The PDK used here is ASAP7 with modified .lib files: the timing, capacitance and power values were changed, while the .lef, .gds and wire RC files are unchanged. All results below are for the modified .lib, and differ from what the original PDK gives.

## src/rtl/apb_regfile_v2.sv

```systemverilog
// APB4 control-plane register file: generic RW bank, live status, W1C interrupts with mask,
// write-only command pulse port and a constant ID register, with byte strobes and wait states.
module apb_regfile_v2 #(
    parameter int unsigned       DATA_W      = 32,
    parameter int unsigned       ADDR_W      = 8,
    parameter int unsigned       NUM_RW      = 4,
    parameter int unsigned       WAIT_CYCLES = 0,
    parameter logic [DATA_W-1:0] RST_VAL     = '0,
    parameter logic [31:0]       ID_VALUE    = 32'hA9B0_0002
) (
    input  logic                     PCLK,
    input  logic                     PRESETn,
    input  logic                     PSEL,
    input  logic                     PENABLE,
    input  logic                     PWRITE,
    input  logic [ADDR_W-1:0]        PADDR,
    input  logic [DATA_W-1:0]        PWDATA,
    input  logic [DATA_W/8-1:0]      PSTRB,
    output logic [DATA_W-1:0]        PRDATA,
    output logic                     PREADY,
    output logic                     PSLVERR,
    input  logic [DATA_W-1:0]        hw_status,
    input  logic [DATA_W-1:0]        int_event,
    output logic                     irq,
    output logic                     cmd_valid,
    output logic [DATA_W-1:0]        cmd_data,
    output logic [NUM_RW*DATA_W-1:0] ctrl_out
);

    localparam int unsigned       STRB_W   = DATA_W / 8;
    localparam logic [4:0]        NUM_RW_L = 5'(NUM_RW);
    localparam logic [3:0]        WAIT_L   = 4'(WAIT_CYCLES);
    localparam logic [DATA_W-1:0] ID_L     = ID_VALUE[DATA_W-1:0];

    logic [3:0]        cnt_q, cnt_d;
    logic              access, ready;
    logic [4:0]        word;
    logic              hi_zero;
    logic              sel_rw, sel_status, sel_int_stat, sel_int_en, sel_cmd, sel_id;
    logic              illegal, commit_wr;
    logic [DATA_W-1:0] wmask, rdata;
    logic [DATA_W-1:0] rw_q [NUM_RW];
    logic [DATA_W-1:0] rw_d [NUM_RW];
    logic [DATA_W-1:0] int_stat_q, int_stat_d, int_en_q, int_en_d, clr_mask;
    logic [DATA_W-1:0] prdata_q, prdata_d, cmd_data_q, cmd_data_d;
    logic              cmd_valid_q, cmd_valid_d, irq_q, irq_d;

    assign access = PSEL & PENABLE;
    assign ready  = access & (cnt_q == WAIT_L);

    // Counter only runs during an uncompleted access phase; anything else restarts it.
    always_comb begin
        cnt_d = (!access || ready) ? 4'd0 : cnt_q + 4'd1;
    end

    assign word         = PADDR[6:2];
    assign hi_zero      = (PADDR >> 7) == '0;
    assign sel_rw       = hi_zero & ~word[4] & ({1'b0, word[3:0]} < NUM_RW_L);
    assign sel_status   = hi_zero & (word == 5'h10);
    assign sel_int_stat = hi_zero & (word == 5'h11);
    assign sel_int_en   = hi_zero & (word == 5'h12);
    assign sel_cmd      = hi_zero & (word == 5'h13);
    assign sel_id       = hi_zero & (word == 5'h14);

    assign illegal = (PADDR[1:0] != 2'b00)
                   | ~(sel_rw | sel_status | sel_int_stat | sel_int_en | sel_cmd | sel_id)
                   | (PWRITE & (sel_status | sel_id))
                   | (~PWRITE & sel_cmd);
    assign commit_wr = ready & ~illegal & PWRITE;

    always_comb begin
        wmask = '0;
        for (int unsigned k = 0; k < STRB_W; k++) begin
            wmask[k*8 +: 8] = {8{PSTRB[k]}};
        end
    end

    always_comb begin
        rdata = '0;
        if (sel_rw) begin
            for (int unsigned i = 0; i < NUM_RW; i++) begin
                if (word[3:0] == 4'(i)) rdata = rw_q[i];
            end
        end
        if (sel_status)   rdata = hw_status;
        if (sel_int_stat) rdata = int_stat_q;
        if (sel_int_en)   rdata = int_en_q;
        if (sel_id)       rdata = ID_L;
        if (illegal)      rdata = '0;
    end

    always_comb begin
        prdata_d = prdata_q;
        if (PSEL && !PENABLE && !PWRITE) prdata_d = rdata;
    end

    always_comb begin
        for (int unsigned i = 0; i < NUM_RW; i++) begin
            rw_d[i] = rw_q[i];
            if (commit_wr && sel_rw && (word[3:0] == 4'(i))) begin
                rw_d[i] = (rw_q[i] & ~wmask) | (PWDATA & wmask);
            end
        end
    end

    always_comb begin
        clr_mask   = (commit_wr && sel_int_stat) ? (PWDATA & wmask) : '0;
        // New events are ORed after the clear so a coincident set survives.
        int_stat_d = (int_stat_q & ~clr_mask) | int_event;
        int_en_d   = int_en_q;
        if (commit_wr && sel_int_en) int_en_d = (int_en_q & ~wmask) | (PWDATA & wmask);
        cmd_valid_d = commit_wr & sel_cmd;
        cmd_data_d  = cmd_valid_d ? PWDATA : cmd_data_q;
        irq_d       = |(int_stat_q & int_en_q);
    end

    always_ff @(posedge PCLK or negedge PRESETn) begin
        if (!PRESETn) begin
            cnt_q       <= '0;
            int_stat_q  <= '0;
            int_en_q    <= '0;
            prdata_q    <= '0;
            cmd_data_q  <= '0;
            cmd_valid_q <= 1'b0;
            irq_q       <= 1'b0;
            for (int unsigned i = 0; i < NUM_RW; i++) rw_q[i] <= RST_VAL;
        end else begin
            cnt_q       <= cnt_d;
            int_stat_q  <= int_stat_d;
            int_en_q    <= int_en_d;
            prdata_q    <= prdata_d;
            cmd_data_q  <= cmd_data_d;
            cmd_valid_q <= cmd_valid_d;
            irq_q       <= irq_d;
            for (int unsigned i = 0; i < NUM_RW; i++) rw_q[i] <= rw_d[i];
        end
    end

    for (genvar g = 0; g < NUM_RW; g++) begin : g_ctrl
        assign ctrl_out[g*DATA_W +: DATA_W] = rw_q[g];
    end

    assign PRDATA    = prdata_q;
    assign PREADY    = ready;
    assign PSLVERR   = ready & illegal;
    assign irq       = irq_q;
    assign cmd_valid = cmd_valid_q;
    assign cmd_data  = cmd_data_q;

endmodule
```

## config.mk

```make
export PLATFORM = asap7
export DESIGN_NAME = apb_regfile_v2
export DESIGN_NICKNAME = d
export VERILOG_FILES = /design/src/rtl/apb_regfile_v2.sv
export SDC_FILE = /design/constraint.sdc
export NUM_CORES = 1
export LEC_CHECK = 0
export BUFFER_PORTS_ARGS = -buffer_cell BUFx2_ASAP7_75t_R
export CORE_MARGIN = 1
export CORE_UTILIZATION = 57
export CORNER = TC
export CTS_CLUSTER_SIZE = 16
export DETAILED_ROUTE_END_ITERATION = 10
export PLACE_DENSITY = 0.91
export SLEW_MARGIN = 20
export SYNTH_ARGS = -nofsm -noshare
export SYNTH_HDL_FRONTEND = slang
export SYNTH_SLANG_ARGS = --single-unit
export TC_NLDM_LIB_FILES = /design/modified/asap7sc7p5t_AO_RVT_TT_nldm_211120.lib /design/modified/asap7sc7p5t_INVBUF_RVT_TT_nldm_220122.lib /design/modified/asap7sc7p5t_OA_RVT_TT_nldm_211120.lib /design/modified/asap7sc7p5t_SIMPLE_RVT_TT_nldm_211120.lib /design/modified/asap7sc7p5t_SEQ_RVT_TT_nldm_220123.lib
```

## constraint.sdc

```tcl
# times in ps, capacitances in fF
create_clock -name PCLK -period 220 [get_ports PCLK]
set_input_delay 11 -clock PCLK [delete_from_list [all_inputs] [get_ports PCLK]]
set_output_delay 11 -clock PCLK [all_outputs]
set_load 2 [all_outputs]
```

## asap7_excerpts/config.mk

```make
# Some lines of asap7/config.mk
# The design's config.mk overrides what is set with ?=.
export DONT_USE_CELLS          = *x1p*_ASAP7* *xp*_ASAP7*
export DONT_USE_CELLS          += SDF* ICG*
export IO_PLACER_H             ?= M4
export IO_PLACER_V             ?= M5
export MIN_ROUTING_LAYER       ?= M2
export MIN_CLK_ROUTING_LAYER   ?= M4
export MAX_ROUTING_LAYER       ?= M7
```

## asap7_excerpts/tech.lef

```lef
# Some lines of asap7/lef/asap7_tech_1x_201209.lef
LAYER M1
  TYPE ROUTING ;
  DIRECTION VERTICAL ;
  PITCH 0.036 ;
  WIDTH 0.018 ;
END M1
LAYER M2
  TYPE ROUTING ;
  DIRECTION HORIZONTAL ;
  WIDTH 0.018 ;
  PITCH 0.045 0.036 ;
END M2
LAYER M3
  TYPE ROUTING ;
  DIRECTION VERTICAL ;
  PITCH 0.036 ;
  WIDTH 0.018 ;
END M3
LAYER M4
  TYPE ROUTING ;
  DIRECTION HORIZONTAL ;
  PITCH 0.048 ;
  WIDTH 0.024 ;
END M4
LAYER M5
  TYPE ROUTING ;
  DIRECTION VERTICAL ;
  PITCH 0.048 ;
  WIDTH 0.024 ;
END M5
LAYER M6
  TYPE ROUTING ;
  DIRECTION HORIZONTAL ;
  PITCH 0.064 ;
  WIDTH 0.032 ;
END M6
LAYER M7
  TYPE ROUTING ;
  DIRECTION VERTICAL ;
  PITCH 0.064 ;
  WIDTH 0.032 ;
  TYPE ROUTING ;
  DIRECTION VERTICAL ;
END M7
# Some lines of asap7/lef/asap7sc7p5t_28_R_1x_220121a.lef
SITE asap7sc7p5t
  CLASS CORE ;
  SIZE 0.054 BY 0.270 ;
END asap7sc7p5t
```

## asap7_excerpts/setRC.tcl

```tcl
# Some lines of asap7/setRC.tcl
# kohm/um and fF/um, for estimates until the routed wires are extracted.
set_layer_rc -layer M2 -resistance 4.62311E-02 -capacitance 1.84542E-01
set_layer_rc -layer M3 -resistance 3.63251E-02 -capacitance 1.53955E-01
set_layer_rc -layer M4 -resistance 2.03083E-02 -capacitance 1.89434E-01
set_layer_rc -layer M5 -resistance 1.93005E-02 -capacitance 1.71593E-01
set_layer_rc -layer M6 -resistance 1.18619E-02 -capacitance 1.76146E-01
set_layer_rc -layer M7 -resistance 1.25311E-02 -capacitance 1.47030E-01
set_wire_rc -signal -resistance 3.23151E-02 -capacitance 1.73323E-01
set_wire_rc -clock -resistance 5.13971E-02 -capacitance 1.44549E-01
```

## asap7_excerpts/modified/cells.lib

```liberty
/* Modified .lib (not the original ASAP7 values) */
/* An excerpt, not the whole library; the values are the modified ones that the flow read. Cells:
   for some kinds of gate, the type with the most total area after synthesis of run 1. Some cells of
   the worst setup path after layout of run 1 are included. Some of that path's arcs have their
   delay table, with only the index points near the path's slews and loads. The other tables are
   samples, cut to their first index points. All files have the units and conditions of the first.
   Other cells, attributes and tables are omitted. */
/* /design/modified/asap7sc7p5t_AO_RVT_TT_nldm_211120.lib (modified) */
library (asap7sc7p5t_AO_RVT_TT_nldm_211120) {
  delay_model : table_lookup;
  capacitive_load_unit (1,ff);
  leakage_power_unit : "1pW";
  time_unit : "1ps";
  voltage_unit : "1V";
  input_threshold_pct_fall : 50;
  input_threshold_pct_rise : 50;
  nom_voltage : 0.7;
  output_threshold_pct_fall : 50;
  output_threshold_pct_rise : 50;
  slew_lower_threshold_pct_fall : 10;
  slew_lower_threshold_pct_rise : 10;
  slew_upper_threshold_pct_fall : 90;
  slew_upper_threshold_pct_rise : 90;
  lu_table_template (delay_template_7x7_x1) {
    variable_1 : input_net_transition;
    variable_2 : total_output_net_capacitance;
  }
  cell (AO21x1_ASAP7_75t_R) {
    area : 0.08748;
    leakage_power () {
      value : 43.6799;
    }
    pin (Y) {
      direction : output;
      function : "(A1 * A2) + (B)";
      timing () {
        related_pin : "A1";
        timing_sense : positive_unate;
        timing_type : combinational;
        cell_rise (delay_template_7x7_x1) {
          index_1 ("5, 10");
          index_2 ("0.72, 1.44, 2.88");
          values ( \
            "14.6408, 17.5144, 22.7361", \
            "15.6136, 18.4858, 23.7027" \
          );
        }
      }
    }
    pin (A1) {
      direction : input;
      capacitance : 0.617188;
    }
    pin (A2) {
      direction : input;
      capacitance : 0.632722;
    }
    pin (B) {
      direction : input;
      capacitance : 0.633518;
    }
  }
}
/* /design/modified/asap7sc7p5t_INVBUF_RVT_TT_nldm_220122.lib (modified) */
library (asap7sc7p5t_INVBUF_RVT_TT_nldm_211120) {
  lu_table_template (delay_template_7x7_x1) {
    variable_1 : input_net_transition;
    variable_2 : total_output_net_capacitance;
  }
  cell (BUFx2_ASAP7_75t_R) {
    area : 0.0729;
    leakage_power () {
      value : 47.7491;
    }
    pin (Y) {
      direction : output;
      function : "A";
      timing () {
        related_pin : "A";
        timing_sense : positive_unate;
        timing_type : combinational;
        cell_fall (delay_template_7x7_x1) {
          index_1 ("10, 20, 40");
          index_2 ("2.88, 5.76");
          values ( \
            "19.9732, 24.4998", \
            "23.0644, 27.5333", \
            "28.7426, 33.2869" \
          );
        }
      }
    }
    pin (A) {
      direction : input;
      capacitance : 0.42208;
    }
  }
  cell (INVx1_ASAP7_75t_R) {
    area : 0.04374;
    leakage_power () {
      value : 34.2764;
    }
    pin (Y) {
      direction : output;
      function : "!A";
    }
    pin (A) {
      direction : input;
      capacitance : 0.743914;
    }
  }
  cell (INVx2_ASAP7_75t_R) {
    area : 0.05832;
    pin (Y) {
      direction : output;
      function : "!A";
      timing () {
        related_pin : "A";
        timing_sense : negative_unate;
        timing_type : combinational;
        cell_fall (delay_template_7x7_x1) {
          index_1 ("10, 20");
          index_2 ("2.88, 5.76");
          values ( \
            "9.15061, 13.4936", \
            "12.069, 16.8392" \
          );
        }
      }
    }
    pin (A) {
      direction : input;
      capacitance : 1.43137;
    }
  }
}
/* /design/modified/asap7sc7p5t_OA_RVT_TT_nldm_211120.lib (modified) */
library (asap7sc7p5t_OA_RVT_TT_nldm_211120) {
  lu_table_template (delay_template_7x7_x1) {
    variable_1 : input_net_transition;
    variable_2 : total_output_net_capacitance;
  }
  power_lut_template (power_template_7x7_x1) {
    variable_1 : input_transition_time;
    variable_2 : total_output_net_capacitance;
  }
  cell (OA21x2_ASAP7_75t_R) {
    area : 0.10206;
    leakage_power () {
      value : 120.919;
    }
    pin (Y) {
      direction : output;
      function : "(A1 * B) + (A2 * B)";
      timing () {
        related_pin : "A1";
        timing_sense : positive_unate;
        timing_type : combinational;
        cell_rise (delay_template_7x7_x1) {
          index_1 ("5, 10");
          index_2 ("1.44, 2.88, 5.76");
          values ( \
            "17.2486, 20.2644, 25.4988", \
            "18.4923, 21.5061, 26.734" \
          );
        }
      }
      internal_power () {
        related_pin : "B";
        when : "(!A1 * A2)";
        rise_power (power_template_7x7_x1) {
          index_1 ("5, 10, 20");
          index_2 ("1.44, 2.88, 5.76");
          values ( \
            "0.147604, 0.154736, 0.161973", \
            "0.144457, 0.151375, 0.158796", \
            "0.140901, 0.144103, 0.152164" \
          );
        }
      }
    }
    pin (A1) {
      direction : input;
      capacitance : 0.449294;
    }
    pin (A2) {
      direction : input;
      capacitance : 0.473762;
    }
    pin (B) {
      direction : input;
      capacitance : 0.46385;
    }
  }
}
/* /design/modified/asap7sc7p5t_SIMPLE_RVT_TT_nldm_211120.lib (modified) */
library (asap7sc7p5t_SIMPLE_RVT_TT_nldm_211120) {
  lu_table_template (delay_template_7x7_x1) {
    variable_1 : input_net_transition;
    variable_2 : total_output_net_capacitance;
  }
  power_lut_template (power_template_7x7_x1) {
    variable_1 : input_transition_time;
    variable_2 : total_output_net_capacitance;
  }
  cell (AND4x1_ASAP7_75t_R) {
    area : 0.10206;
    leakage_power () {
      value : 67.2533;
    }
    pin (Y) {
      direction : output;
      function : "(A * B * C * D)";
      timing () {
        related_pin : "A";
        timing_sense : positive_unate;
        timing_type : combinational;
        cell_rise (delay_template_7x7_x1) {
          index_1 ("5, 10");
          index_2 ("0.72, 1.44");
          values ( \
            "16.378, 18.9434", \
            "17.08, 19.6673" \
          );
        }
      }
    }
    pin (A) {
      direction : input;
      capacitance : 0.487588;
    }
    pin (B) {
      direction : input;
      capacitance : 0.453067;
    }
    pin (C) {
      direction : input;
      capacitance : 0.450429;
    }
    pin (D) {
      direction : input;
      capacitance : 0.465579;
    }
  }
  cell (NAND2x1_ASAP7_75t_R) {
    area : 0.08748;
    leakage_power () {
      value : 56.566;
    }
    pin (Y) {
      direction : output;
      function : "(!A) + (!B)";
      internal_power () {
        related_pin : "B";
        rise_power (power_template_7x7_x1) {
          index_1 ("5, 10");
          index_2 ("0.72, 1.44, 2.88");
          values ( \
            "0.11052, 0.114917, 0.118477", \
            "0.106172, 0.109617, 0.113601" \
          );
        }
      }
    }
    pin (A) {
      direction : input;
      capacitance : 1.11891;
    }
    pin (B) {
      direction : input;
      capacitance : 1.11907;
    }
  }
  cell (NAND3x1_ASAP7_75t_R) {
    area : 0.16038;
    pin (Y) {
      direction : output;
      function : "(!A) + (!B) + (!C)";
      timing () {
        related_pin : "A";
        timing_sense : negative_unate;
        timing_type : combinational;
        cell_rise (delay_template_7x7_x1) {
          index_1 ("10, 20, 40");
          index_2 ("1.44, 2.88, 5.76");
          values ( \
            "8.0129, 11.2961, 17.6902", \
            "9.92294, 13.158, 19.6178", \
            "13.2389, 17.2014, 23.5983" \
          );
        }
      }
    }
    pin (A) {
      direction : input;
      capacitance : 1.46175;
    }
    pin (B) {
      direction : input;
      capacitance : 1.42417;
    }
    pin (C) {
      direction : input;
      capacitance : 1.36504;
    }
  }
  cell (NOR2x1_ASAP7_75t_R) {
    area : 0.08748;
    leakage_power () {
      value : 40.2108;
    }
    pin (Y) {
      direction : output;
      function : "(!A * !B)";
      timing () {
        related_pin : "A";
        timing_sense : negative_unate;
        timing_type : combinational;
        cell_rise (delay_template_7x7_x1) {
          index_1 ("5, 10, 20");
          index_2 ("0.72, 1.44, 2.88");
          values ( \
            "7.97669, 10.388, 15.1384", \
            "9.26898, 11.6994, 16.4744", \
            "11.3208, 14.0251, 18.8258" \
          );
        }
      }
    }
    pin (A) {
      direction : input;
      capacitance : 1.04141;
    }
    pin (B) {
      direction : input;
      capacitance : 1.05787;
    }
  }
  cell (OR2x2_ASAP7_75t_R) {
    area : 0.08748;
    leakage_power () {
      value : 78.0967;
    }
    pin (Y) {
      direction : output;
      function : "(A) + (B)";
    }
    pin (A) {
      direction : input;
      capacitance : 0.440844;
    }
    pin (B) {
      direction : input;
      capacitance : 0.453065;
    }
  }
  cell (OR2x6_ASAP7_75t_R) {
    area : 0.17496;
    pin (Y) {
      direction : output;
      function : "(A) + (B)";
      timing () {
        related_pin : "A";
        timing_sense : positive_unate;
        timing_type : combinational;
        cell_rise (delay_template_7x7_x1) {
          index_1 ("20, 40, 80");
          index_2 ("5.76, 11.52");
          values ( \
            "15.9588, 18.6136", \
            "19.6479, 22.3011", \
            "24.7873, 27.5488" \
          );
        }
      }
    }
    pin (A) {
      direction : input;
      capacitance : 0.884581;
    }
    pin (B) {
      direction : input;
      capacitance : 0.87254;
    }
  }
  cell (TIEHIx1_ASAP7_75t_R) {
    area : 0.04374;
    leakage_power () {
      value : 0.359502;
    }
    pin (H) {
      direction : output;
      function : "1";
    }
  }
  cell (XOR2x2_ASAP7_75t_R) {
    area : 0.16038;
    leakage_power () {
      value : 86.1462;
    }
    pin (Y) {
      direction : output;
      function : "(A * !B) + (!A * B)";
      timing () {
        related_pin : "A";
        timing_sense : positive_unate;
        timing_type : combinational;
        when : "!B";
        cell_rise (delay_template_7x7_x1) {
          index_1 ("5, 10");
          index_2 ("1.44, 2.88, 5.76");
          values ( \
            "15.9022, 18.5991, 23.2212", \
            "16.7349, 19.43, 24.052" \
          );
        }
      }
    }
    pin (A) {
      direction : input;
      capacitance : 1.06817;
    }
    pin (B) {
      direction : input;
      capacitance : 1.12756;
    }
  }
}
/* /design/modified/asap7sc7p5t_SEQ_RVT_TT_nldm_220123.lib (modified) */
library (asap7sc7p5t_SEQ_RVT_TT_nldm_220123) {
  lu_table_template (delay_template_7x7) {
    variable_1 : input_net_transition;
    variable_2 : total_output_net_capacitance;
  }
  power_lut_template (passive_power_template_7x1) {
    variable_1 : input_transition_time;
  }
  cell (DFFASRHQNx1_ASAP7_75t_R) {
    area : 0.37908;
    leakage_power () {
      value : 115.422;
    }
    pin (QN) {
      direction : output;
      function : "IQN";
      timing () {
        related_pin : "CLK";
        timing_sense : non_unate;
        timing_type : rising_edge;
        cell_fall (delay_template_7x7) {
          index_1 ("10, 20");
          index_2 ("0.72, 1.44, 2.88");
          values ( \
            "44.8431, 49.6821, 57.2247", \
            "47.6297, 52.47, 60.0141" \
          );
        }
      }
    }
    pin (CLK) {
      direction : input;
      capacitance : 0.55085;
      internal_power () {
        when : "(!D * !RESETN * !SETN * !QN)";
        rise_power (passive_power_template_7x1) {
          index_1 ("5, 10, 20");
          values ( \
            "0.168219, 0.166388, 0.163314" \
          );
        }
      }
    }
    pin (D) {
      direction : input;
      capacitance : 0.668398;
    }
    pin (RESETN) {
      direction : input;
      capacitance : 0.88035;
    }
    pin (SETN) {
      direction : input;
      capacitance : 1.28455;
    }
    ff (IQN,IQNN) {
      clear : "!SETN";
      clocked_on : "CLK";
      next_state : "!D";
      preset : "!RESETN";
    }
  }
}
```

(results with the modified .lib)
After elaboration in Yosys (flattened, before gate mapping)
Cells that the tools add are included.
{ "classes": {"addsub": 1, "magnitude_cmp": 1, "n_eq_ne": 8, "n_mux": 12, "bitwise_logic": 44, "n_reduce_logical": 18} }
{ "op_table": {"columns": ["operator", "count"], "rows": [
  ["$mux 32", 11],
  ["$and 32x32->32", 8],
  ["$or 32x32->32", 6],
  ["$not 32->32", 2],
  ["$reduce_or 32->1", 1],
  ["$eq 5x5->1 const B", 5],
  ["$and 1x1->1", 15],
  ["$logic_and 1x1->1", 9],
  ["$or 1x1->1", 9],
  ["$eq 4x2->1 const B", 2],
  ["$logic_not 4->1", 2],
  ["$logic_not 8->1", 1],
  ["$add 4x1->4 const B", 1],
  ["$eq 4x1->1 const B", 1],
  ["$lt 4x3->1 const B", 1],
  ["$mux 4", 1],
  ["$not 1->1", 4],
  ["$logic_not 1->1", 3],
  ["$reduce_bool 2->1", 1],
  ["$logic_or 1x1->1", 1]
]} }
{ "totals": {"regBits": 262, "input_bits": 113, "out_inout_bits": 196, "word_cells": 95} }

Logic depth before layout (Yosys ltp)
Gate-level depths: netlist of run 1.
{ "depth": {"ltp_word": 20, "ltp_mapped": 9, "depth_no_buf": 6} }

Worst setup path after synthesis of run 1
Ideal clock, no wire load.
{ "synth_path": {"path_type": "reg2reg", "from": "register cnt_q[0]", "to": "register cmd_data_q[10], in the netlist cmd_data[10]", "setup_ps": 15.4, "arrival_time_ps": 196.4, "required_time_ps": 204.6, "slack_ps": 8.2, "path_stages_with_launch": 10, "path_buffers": 4, "synth_period_minus_slack_ps": 211.8, "cell_sequence": "DFFASRHQNx1 BUFx2 NAND3x1 OR2x2 BUFx2 OR4x1 BUFx3 BUFx3 NAND2x1 OA21x2"} }
{ "synth_via": {"elab_chain_len": 5} }
{ "synth_lines": {"columns": ["item", "line_no", "rtl"], "rows": [
  ["start, declared", "35", "logic [3:0] cnt_q, cnt_d;"],
  ["start signal, assigned", "128", "cnt_q <= cnt_d;"],
  ["$logic_not 4->1", "49", "assign ready = access & (cnt_q == WAIT_L);"],
  ["$and 1x1->1", "49", null],
  ["$and 1x1->1 (2 in a row)", "69", "assign commit_wr = ready & ~illegal & PWRITE;"],
  ["$and 1x1->1", "112", "cmd_valid_d = commit_wr & sel_cmd;"],
  ["end signal, assigned", "132", "cmd_data_q <= cmd_data_d;"],
  ["end, declared", "45", "logic [DATA_W-1:0] prdata_q, prdata_d, cmd_data_q, cmd_data_d;"]
]} }
Every way passes these cells.
A chain may end at the register's enable or synchronous reset.

Worst setup path after layout of run 1
{ "layout_path": {"from": "register cnt_q[0]", "to": "output port PREADY"} }
{ "layout_via": {"elab_chain_len": 2} }
{ "layout_lines": {"columns": ["item", "line_no", "rtl"], "rows": [
  ["$logic_not 4->1", "49", null],
  ["$and 1x1->1", "49", null],
  ["end, declared", "20", "output logic PREADY,"]
]} }
Every way passes these cells.

Use of the excerpt's cells after synthesis of run 1
{ "synth_cell_usage": {"columns": ["lib_cell", "count", "area_um2"], "rows": [
  ["DFFASRHQNx1", 262, 99.319],
  ["OA21x2", 193, 19.698],
  ["NAND2x1", 206, 18.021],
  ["INVx1", 215, 9.404],
  ["AO21x1", 69, 6.036],
  ["NOR2x1", 58, 5.074],
  ["BUFx2", 69, 5.030],
  ["OR2x2", 48, 4.199],
  ["AND4x1", 11, 1.123],
  ["NAND3x1", 2, 0.321],
  ["XOR2x2", 2, 0.321],
  ["INVx2", 1, 0.058],
  ["TIEHIx1", 1, 0.044],
  ["other types (19)", 257, 32.178],
  ["all cells", 1394, 200.825]
]} }

Worst setup path after layout of run 1, arc by arc
With extracted wires. A load is pins plus wire; the timer also models wire resistance, so a delay can differ from the table's value at that load.
{ "layout_launch": {"path_type": "reg2out", "launch_clock_arrival_ps": 77.5} }
{ "layout_path_arcs": {"columns": ["lib_cell", "arc", "edges", "wire_delay_in_ps", "input_transition_ps", "load_cap_fF", "cell_delay_ps"], "rows": [
  ["DFFASRHQNx1", "CLK->QN", "rise->fall", 0.0, 12.1, 2.05, 53.4],
  ["NAND3x1", "A->Y", "fall->rise", 0.1, 27.2, 5.14, 19.0],
  ["OR2x6", "A->Y", "rise->rise", 1.5, 33.0, 7.62, 18.8],
  ["INVx2", "A->Y", "rise->fall", 1.2, 11.4, 3.08, 9.7],
  ["BUFx2", "A->Y", "fall->fall", 0.5, 12.4, 3.58, 21.5]
]} }
{ "layout_path_end": {"arrival_time_ps": 204.0, "required_time_ps": 209.0, "slack_ps": 5.0} }

(results with the modified .lib)
==> results.cfg, run 1 <==
[place]
numPortBuffers = 308
place_ws_ps = 10.0
dp.cells = 2019
hpwl_um = 4020
finalWeightedCongestion = 0.635

[pwr]
p_clk_frac = 0.520
total_power_mw = 2.10
switching_share = 0.360
p_switching_mw = 0.756
power_density_mw_per_mm2 = 7790
power.leakage_nw = 119
peakVddDrop_mv = 3.29
comb_power_share = 0.131
internal_power_mw = 1.34
seqPwrFrac = 0.348

[sta]
skew_ps = 5.55
period_minus_slack_ps = 215
tightest_slew_ps = 250
grt_setup_unrepaired = no
hold_viol_final = 0
hold_slack_ps = 0.904
max_slew_margin = 0.220
fin_crit_sh = 0.977
setup_violations = 0
maxClockFrequency_mhz = 4650
setup_tns_ps = 0
fin_ws_ps = 5.05
drv_slew = 0

[floorplanning]
die_area_um2 = 431
start_util = 0.575
rows = 69
io_pins = 309
fp.dieH_um = 20.8
die_x_um = 20.8
coreArea_um2 = 349

[grt]
grt_usage = 0.173
grt_pass1_wl_um = 9380
grt-ovfl-total = 0
grt_pass1_vias = 16800
grt_max_degree = 50

[synthesis]
synthArstFlopShare = 1.00
yosysTopAreaCell = DFFASRHQNx1
yosys_warnings = 1
yosys-top-cells-count = 262 x DFFASRHQNx1, 215 x INVx1, 206 x NAND2x1
synthCells = 1394
yosysMostFrequentCell = DFFASRHQNx1
synth-seq-cells = 262
synth-seq-area-share = 0.495
synth_flop_cell = DFFASRHQNx1
synth.distinct_cells = 32
avgSynthCellArea_um2 = 0.144
synth_top_area_frac = 0.495
ys_top_cells_by_area = DFFASRHQNx1 49%, OA21x2 9.8%, NAND2x1 9.0%
synth_area_um2 = 201

[worst_hold_path]
hp-class = in -> reg

[critical_path]
worst-path-max-fanout = 8
cp.buffers_inverters = 2
crit_chain = NAND3x1 > OR2x6 > INVx2 > BUFx2
crit_type = reg -> out
worstPathRequired_ps = 209
cp-start-kind = flop
crit_family = flip-flops
critPathMaxStageDelay_ps = 53
crit_path_top_delay_cell = DFFASRHQNx1
end_kind = primary output
cp_data_arrival_time_ps = 204

[job]
drv_cap = 0

[clocking]
cts_buffers = 41
clock_latency_ps = 80
clock_sinks = 262
cts.clk_slew.worst_paths_ps = 12
cts_tree = built
ctsHtreeMaxLevel = 2
clockRootBuffer = BUFx4
clock_path_buffers = 3

[drt]
routed_wirelength_um = 6350
via_per_inst = 7.48
drcViolationCount = 0
firstDrtPassIters = 4
ant_nets = 0
drt_first_iter_violations = 525
vias = 18300
avgRoutedWirePerCell_um = 2.59

[finish]
antennaDiodeCount = 0
area_growth_pct = 34.2
drive_gt1_frac = 0.467
final_nets = 2399
finalNonFillerCells = 2449
fillCellCount = 1409

[status]
status = completed
[tightest hold or removal path, stage by stage]
cell     delay, ps
BUFx2           13
BUFx2           14
BUFx2           14
AO221x1         21
AO21x1          17
[power groups by stage]
stage,clock network [mW],logic [mW],registers (mW)
after CTS,1.07,0.261,0.731
after global placement,0,0.202,0.745
after floorplan,0,0.123,0.745
after detailed placement,0,0.204,0.745
final,1.09,0.276,0.730
after global routing,1.13,0.288,0.730
[kinds of logic after synthesis]
family / synth area share
buffers and inverters: 0.0983
and+or+nand+nor: 0.174
other: 0.000218
AOI/OAI and AO/OA: 0.232
DFF: 0.495
xor gates and xnor gates: 0.00160
[layout by cell type (no fill, tap or decap), drive strengths merged, types with 7 or more instances in the layout]
cell type / n
TIEHI: 262
OA21: 193
NOR2: 58
OR2: 48
AND5: 7
AO221: 18
AND2: 7
OR3: 17
AO21: 69
INV: 217
OAI22: 47
AOI21: 26
BUF: 776
OA211: 14
OR4: 14
NAND2: 206
OR5: 10
AND4: 11
DFFASRHQN: 262
AO222: 28
[what timing repair did]
item | 4_1_cts | 5_1_grt
resized for setup | 2 | 5
cloned | 0 | 0
setup buffers | 3 | 1
hold buffers | 348 | 10
pin swaps | 1 | 1
setup endpoints to repair | 2 | 47
hold endpoints to repair | 482 | 27
[final cells by class]
type / count / area (um^2) / area share
Sequential cell: 262 / 99.3 / 0.369
Multi-Input combinational cell: 794 / 81.9 / 0.304
Timing Repair Buffer: 709 / 53.1 / 0.197
Tie cell: 262 / 11.5 / 0.0425
Clock buffer: 67 / 10.1 / 0.0376
Inverter: 216 / 9.48 / 0.0352
Tap cell: 138 / 4.02 / 0.0149
Clock inverter: 1 / 0.0583 / 0.000216
[per-stage QoR]
| stage | util | instance area (um^2) |
|---|---|---|
| final | 0.772 | 269 |
| after CTS | 0.769 | 269 |
| after detailed placement | 0.666 | 233 |
| after global placement | 0.666 | 233 |
| after global routing | 0.772 | 269 |
| after floorplan | - | 212 |
[per-layer routing]
| layer | wire [um] | GRT usage | part of all wire | up-vias |
|---|---|---|---|---|
| M1 | - | - | - | 6122 |
| M2 | 1650 | 0.365 | 0.26 | 9393 |
| M3 | 3080 | 0.357 | 0.48 | 2299 |
| M4 | 1190 | 0.0656 | 0.19 | 486 |
| M5 | 405 | 0.0626 | 0.064 | 21 |
| M6 | 17 | 0.000145 | 0.0027 | 6 |
| M7 | 11 | 0.00287 | 0.0017 | - |
[registers in the layout, indices dropped and copies added, names as in the netlist]
signal      flops
cmd_data       32
cnt_q           4
ctrl_out      128
int_stat_q     32
int_en_q       32
irq             1
cmd_valid       1
PRDATA         32
[final timing paths]
kind | startpoint | slack [ps] | end | depth (start not counted)
max | cnt_q[0] | 5 | PREADY | 4
min in group asynchronous | PRESETn | 1 | cmd_data[15] | 5
min | hw_status[6] | 0.9 | PRDATA[6] | 5
max in group asynchronous | PRESETn | 120 | ctrl_out[11] | 5
max reg2reg | cnt_q[1] | 5 | ctrl_out[14] | 6
min reg2reg | PRDATA[5] | 50 | PRDATA[5] | 1
Note: power is estimated with default switching activity, not from simulation.
==> run 2: changes to the inputs <==
Settings changed: HOLD_SLACK_MARGIN set to 8.0.
(results with the modified .lib)
==> results.cfg, run 2 (same netlist as run 1, synthesis figures left out) <==
[pwr]
switching_share = 0.364
peakVddDrop_mv = 4.03
p_switching_mw = 0.778
p_clk_frac = 0.515
comb_power_share = 0.143
power_density_mw_per_mm2 = 7720
internal_power_mw = 1.36
power.leakage_nw = 121
seqPwrFrac = 0.342

[grt]
grt_max_degree = 54
grt_usage = 0.181
grt_pass1_wl_um = 9760
grt-ovfl-total = 0
grt_pass1_vias = 17300

[floorplanning]
fp.dieH_um = 20.8
coreArea_um2 = 349
start_util = 0.575
die_area_um2 = 431
io_pins = 309
die_x_um = 20.8
rows = 69

[clocking]
cts.clk_slew.worst_paths_ps = 12
clock_sinks = 262
cts_tree = built
clock_latency_ps = 80
cts_buffers = 41
ctsHtreeMaxLevel = 2
clock_path_buffers = 3
clockRootBuffer = BUFx4

[critical_path]
cp-start-kind = flop
crit_path_top_delay_cell = DFFASRHQNx1
ff2ff_path_depth = 8
cp_data_arrival_time_ps = 283
crit_path_end = ctrl_out[88]
worst-path-max-fanout = 16
r2r_end = ctrl_out[88]
path_depth = 8
startpoint = cnt_q[1]
crit_path_frequent_cell = BUFx2
worstPathRequired_ps = 283
reg2reg_from = cnt_q[1]
critPathMaxStageDelay_ps = 54
crit_family = simple AND/OR/NAND/NOR gates
cp.buffers_inverters = 3
r2r_slack_ps = -0.4
crit_type = reg -> reg
crit_chain = NAND3x1 > BUFx3 > OR5x1 > BUFx2 > OR2x6 > NAND2x1 > OA21x2 > BUFx2
end_kind = flop

[place]
finalWeightedCongestion = 0.635
numPortBuffers = 308
dp.cells = 2019
place_ws_ps = 10.0
hpwl_um = 4020

[worst_hold_path]
hp-class = in -> reg

[drt]
via_per_inst = 7.51
vias = 19100
drt_first_iter_violations = 716
routed_wirelength_um = 6690
avgRoutedWirePerCell_um = 2.63
drcViolationCount = 0
ant_nets = 0
firstDrtPassIters = 4

[sta]
drv_slew = 0
grt_setup_unrepaired = no
skew_ps = 6.70
period_minus_slack_ps = 220
setup_violations = 2
fin_ws_ps = -0.355
fin_crit_sh = 1.00
maxClockFrequency_mhz = 4540
hold_viol_final = 0
tightest_slew_ps = 105
max_slew_margin = 0.672

[finish]
drive_gt1_frac = 0.488
final_common_cell = BUFx2
antennaDiodeCount = 0
mostFrequentLayoutCells = 755 x BUFx2, 262 x DFFASRHQNx1, 262 x TIEHIx1
largest_register_ffs = 128
finalNonFillerCells = 2540
final_nets = 2490
area_growth_pct = 37.8

[status]
violations = negative setup slack
status = finished, violations left

[job]
drv_cap = 0
run 2: changes by cell type in the layout (fill, tap and decap cells not counted), sizes merged:
cell and change:
BUF +91
run 2: routing by layer:
metal / vias to the layer above / routed length [um] / global-route usage
M6: 0 / 3 / 0
M1: 6304 / - / -
M4: 503 / 1220 / 0.0594
M2: 9799 / 1690 / 0.374
M3: 2465 / 3320 / 0.383
M7: - / 0 / 0
M5: 7 / 447 / 0.0710
run 2: timing repair:
item,CTS,global route
setup buffers,3,0
pin swaps,1,1
hold buffers,420,28
resized for setup,2,9
hold endpoints to repair,523,31
setup endpoints to repair,2,46
run 2: cell type report:
class / instances / area (um^2)
flip-flops and latches: 262 / 99.3
clock buffers: 67 / 10.1
clock inverters: 1 / 0.0583
well taps: 138 / 4.02
inverters: 216 / 9.48
repair buffers: 800 / 60.2
tie cells: 262 / 11.5
multi-input cells: 794 / 82.1
fillers: 1336 / 72.4
run 2: worst min-delay path by stage:
stage / startpoint / end / slack [ps] / depth (start not counted)
2_1_floorplan: PRESETn / PRDATA[0] / -7 / 0
3_3_place_gp: PRESETn / ctrl_out[82] / 27 / 1
3_5_place_dp: PRESETn / ctrl_out[82] / 28 / 1
4_1_cts: int_event[8] / int_stat_q[8] / -23 / 4
5_1_grt: PADDR[3] / ctrl_out[60] / 8 / 5
6_report: int_event[10] / int_stat_q[10] / 11 / 6
run 2: worst reg2reg max path, stage by stage (launching register included):
cell and delay, ps:
DFFASRHQNx1 54, NAND3x1 11, BUFx3 21, OR5x1 29, BUFx2 21, OR2x6 19
NAND2x1 18, OA21x2 17, BUFx2 15
run 2: power by group through the flow:
stage / logic, mW / registers [mW] / clock network, mW
after floorplan: 0.123 / 0.745 / 0
after global placement: 0.202 / 0.745 / 0
after detailed placement: 0.204 / 0.745 / 0
after CTS: 0.280 / 0.731 / 1.07
after global routing: 0.316 / 0.730 / 1.13
final: 0.307 / 0.730 / 1.10
run 2: stage by stage:
step           utilization  hold WS (ps)  instance area, um^2  total power, mW  setup TNS [ps]
2_1_floorplan            -         -6.57                  212            0.868               0
5_1_grt              0.793          8.26                  277             2.18               0
4_1_cts              0.784         -23.0                  274             2.08               0
3_3_place_gp         0.666          27.2                  233            0.947               0
6_report             0.793          10.6                  277             2.14          -0.528
3_5_place_dp         0.666          27.7                  233            0.949               0
==> run 3: changes to the inputs <==
Settings changed: PLACE_DENSITY 0.91 to 0.94.
(results with the modified .lib)
==> results.cfg, run 3 (same netlist as run 1, synthesis figures left out) <==
[critical_path]
cp_data_arrival_time_ps = 285
crit_path_frequent_cell = BUFx6f
worstPathRequired_ps = 283
r2r_end = ctrl_out[14]
crit_type = reg -> reg
r2r_slack_ps = -3
cp.buffers_inverters = 2
reg2reg_from = cnt_q[2]
ff2ff_path_depth = 7
crit_path_top_delay_cell = DFFASRHQNx1
crit_family = simple AND/OR/NAND/NOR gates
critPathMaxStageDelay_ps = 56
worst-path-max-fanout = 16
crit_chain = NAND3x1 > BUFx6f > OR5x1 > OR4x1 > BUFx6f > NAND2x1 > OA21x2
end_kind = flop
cp-start-kind = flop

[sta]
max_slew_margin = 0.638
hold_slack_ps = 9.90
period_minus_slack_ps = 223
setup_violations = 14
drv_slew = 0
grt_setup_unrepaired = yes
hold_viol_final = 0
fin_crit_sh = 1.01
fin_ws_ps = -2.53
tightest_slew_ps = 116
maxClockFrequency_mhz = 4490
skew_ps = 6.09

[drt]
vias = 20000
via_per_inst = 7.82
ant_nets = 0
drt_first_iter_violations = 849
firstDrtPassIters = 5
routed_wirelength_um = 7460
drcViolationCount = 0
avgRoutedWirePerCell_um = 2.92

[place]
dp.cells = 2017
place_ws_ps = 10.8
numPortBuffers = 308
hpwl_um = 4060
finalWeightedCongestion = 0.653

[status]
status = finished, violations left
violations = negative setup slack

[grt]
grt_pass1_wl_um = 10300
grt-ovfl-total = 0
grt_max_degree = 55
grt.m3_usage = 0.411
grt_busiest_layer = M3
grt_pass1_vias = 17900
grt_usage = 0.193
m4_usage = 0.0772
grt_util_m2 = 0.377

[pwr]
power.leakage_nw = 123
total_power_mw = 2.23
power_density_mw_per_mm2 = 8000
peakVddDrop_mv = 3.92

[worst_hold_path]
hold_depth = 7
hp-class = in -> reg
min_from = hw_status[15]
holdPathEnd = PRDATA[15]

[finish]
finalNonFillerCells = 2556
mostFrequentLayoutCells = 764 x BUFx2, 262 x DFFASRHQNx1, 262 x TIEHIx1
area_growth_pct = 39.0
final_common_cell = BUFx2
final_util = 0.800
drive_gt1_frac = 0.490
largest_register_ffs = 128
final_nets = 2503
fillCellCount = 1195
antennaDiodeCount = 0

[floorplanning]
coreArea_um2 = 349
fp.dieH_um = 20.8
start_util = 0.575
die_x_um = 20.8
rows = 69
io_pins = 309
die_area_um2 = 431

[clocking]
clock_path_buffers = 3
cts_buffers = 42
clock_latency_ps = 81
clock_sinks = 262
ctsHtreeMaxLevel = 2
clockRootBuffer = BUFx4
cts_tree = built
cts.clk_slew.worst_paths_ps = 13

[job]
drv_cap = 0
run 3: changes by cell type in the layout (fill, tap and decap cells not counted), sizes merged:
cell	delta
BUF	+16
run 3: worst max-delay path by stage:
stage                     depth (start not counted)     start  slack, ps            to
after CTS                                         4  cnt_q[1]          2        PREADY
final                                             7  cnt_q[2]         -3  ctrl_out[14]
after detailed placement                          7  PADDR[4]         11    PRDATA[15]
after global routing                              8  cnt_q[2]         -3  ctrl_out[95]
after floorplan                                   9  cnt_q[0]          8  cmd_data[10]
after global placement                            7  PADDR[4]         12     PRDATA[9]
run 3: worst register-to-register path, delay by kind of cell (launching register included):
kind / cells / stage delay [ps]
buffers and inverters: 2 / 40
DFF: 1 / 56
AOI/OAI and AO/OA: 1 / 18
and+or+nand+nor: 4 / 90
run 3: final cells by class:
| type | instances | area, um^2 | area share |
|---|---|---|---|
| tie | 262 | 11.5 | 0.0411 |
| sequential | 262 | 99.3 | 0.356 |
| clock buffer | 71 | 11.0 | 0.0393 |
| multi-input combinational | 794 | 82.4 | 0.295 |
| clock inverter | 1 | 0.0583 | 0.000209 |
| timing repair buffer | 812 | 61.4 | 0.220 |
| inverter | 216 | 9.49 | 0.0340 |
| tap | 138 | 4.02 | 0.0144 |
run 3: power by group:
| group | internal, mW | switching [mW] | leakage [nW] |
|---|---|---|---|
| Clock | 0.576 | 0.613 | 5.26 |
| Combinational | 0.105 | 0.209 | 97.1 |
| Sequential | 0.726 | 0.00356 | 20.8 |
| Total | 1.41 | 0.825 | 123 |
run 3: metrics by stage:
step | instance area (um^2) | setup TNS, ps
2_1_floorplan | 212 | 0
3_3_place_gp | 232 | 0
3_5_place_dp | 232 | 0
4_1_cts | 274 | 0
5_1_grt | 279 | -5.30
6_report | 279 | -18.1
run 3: timing repair:
action                                  in CTS  in global routing
setup buffers                                3                  3
endpoints found under the setup margin       2                 36
endpoints found under the hold margin      523                 44
hold buffers                               420                 41
gates resized for setup                      1                 20
pin swaps                                    1                  3
run 3: routing by layer:
metal,part of all wire,routed length [um]
M7,0.0027,20
M6,0.0040,30
M5,0.074,549
M4,0.19,1430
M3,0.49,3690
M2,0.23,1740
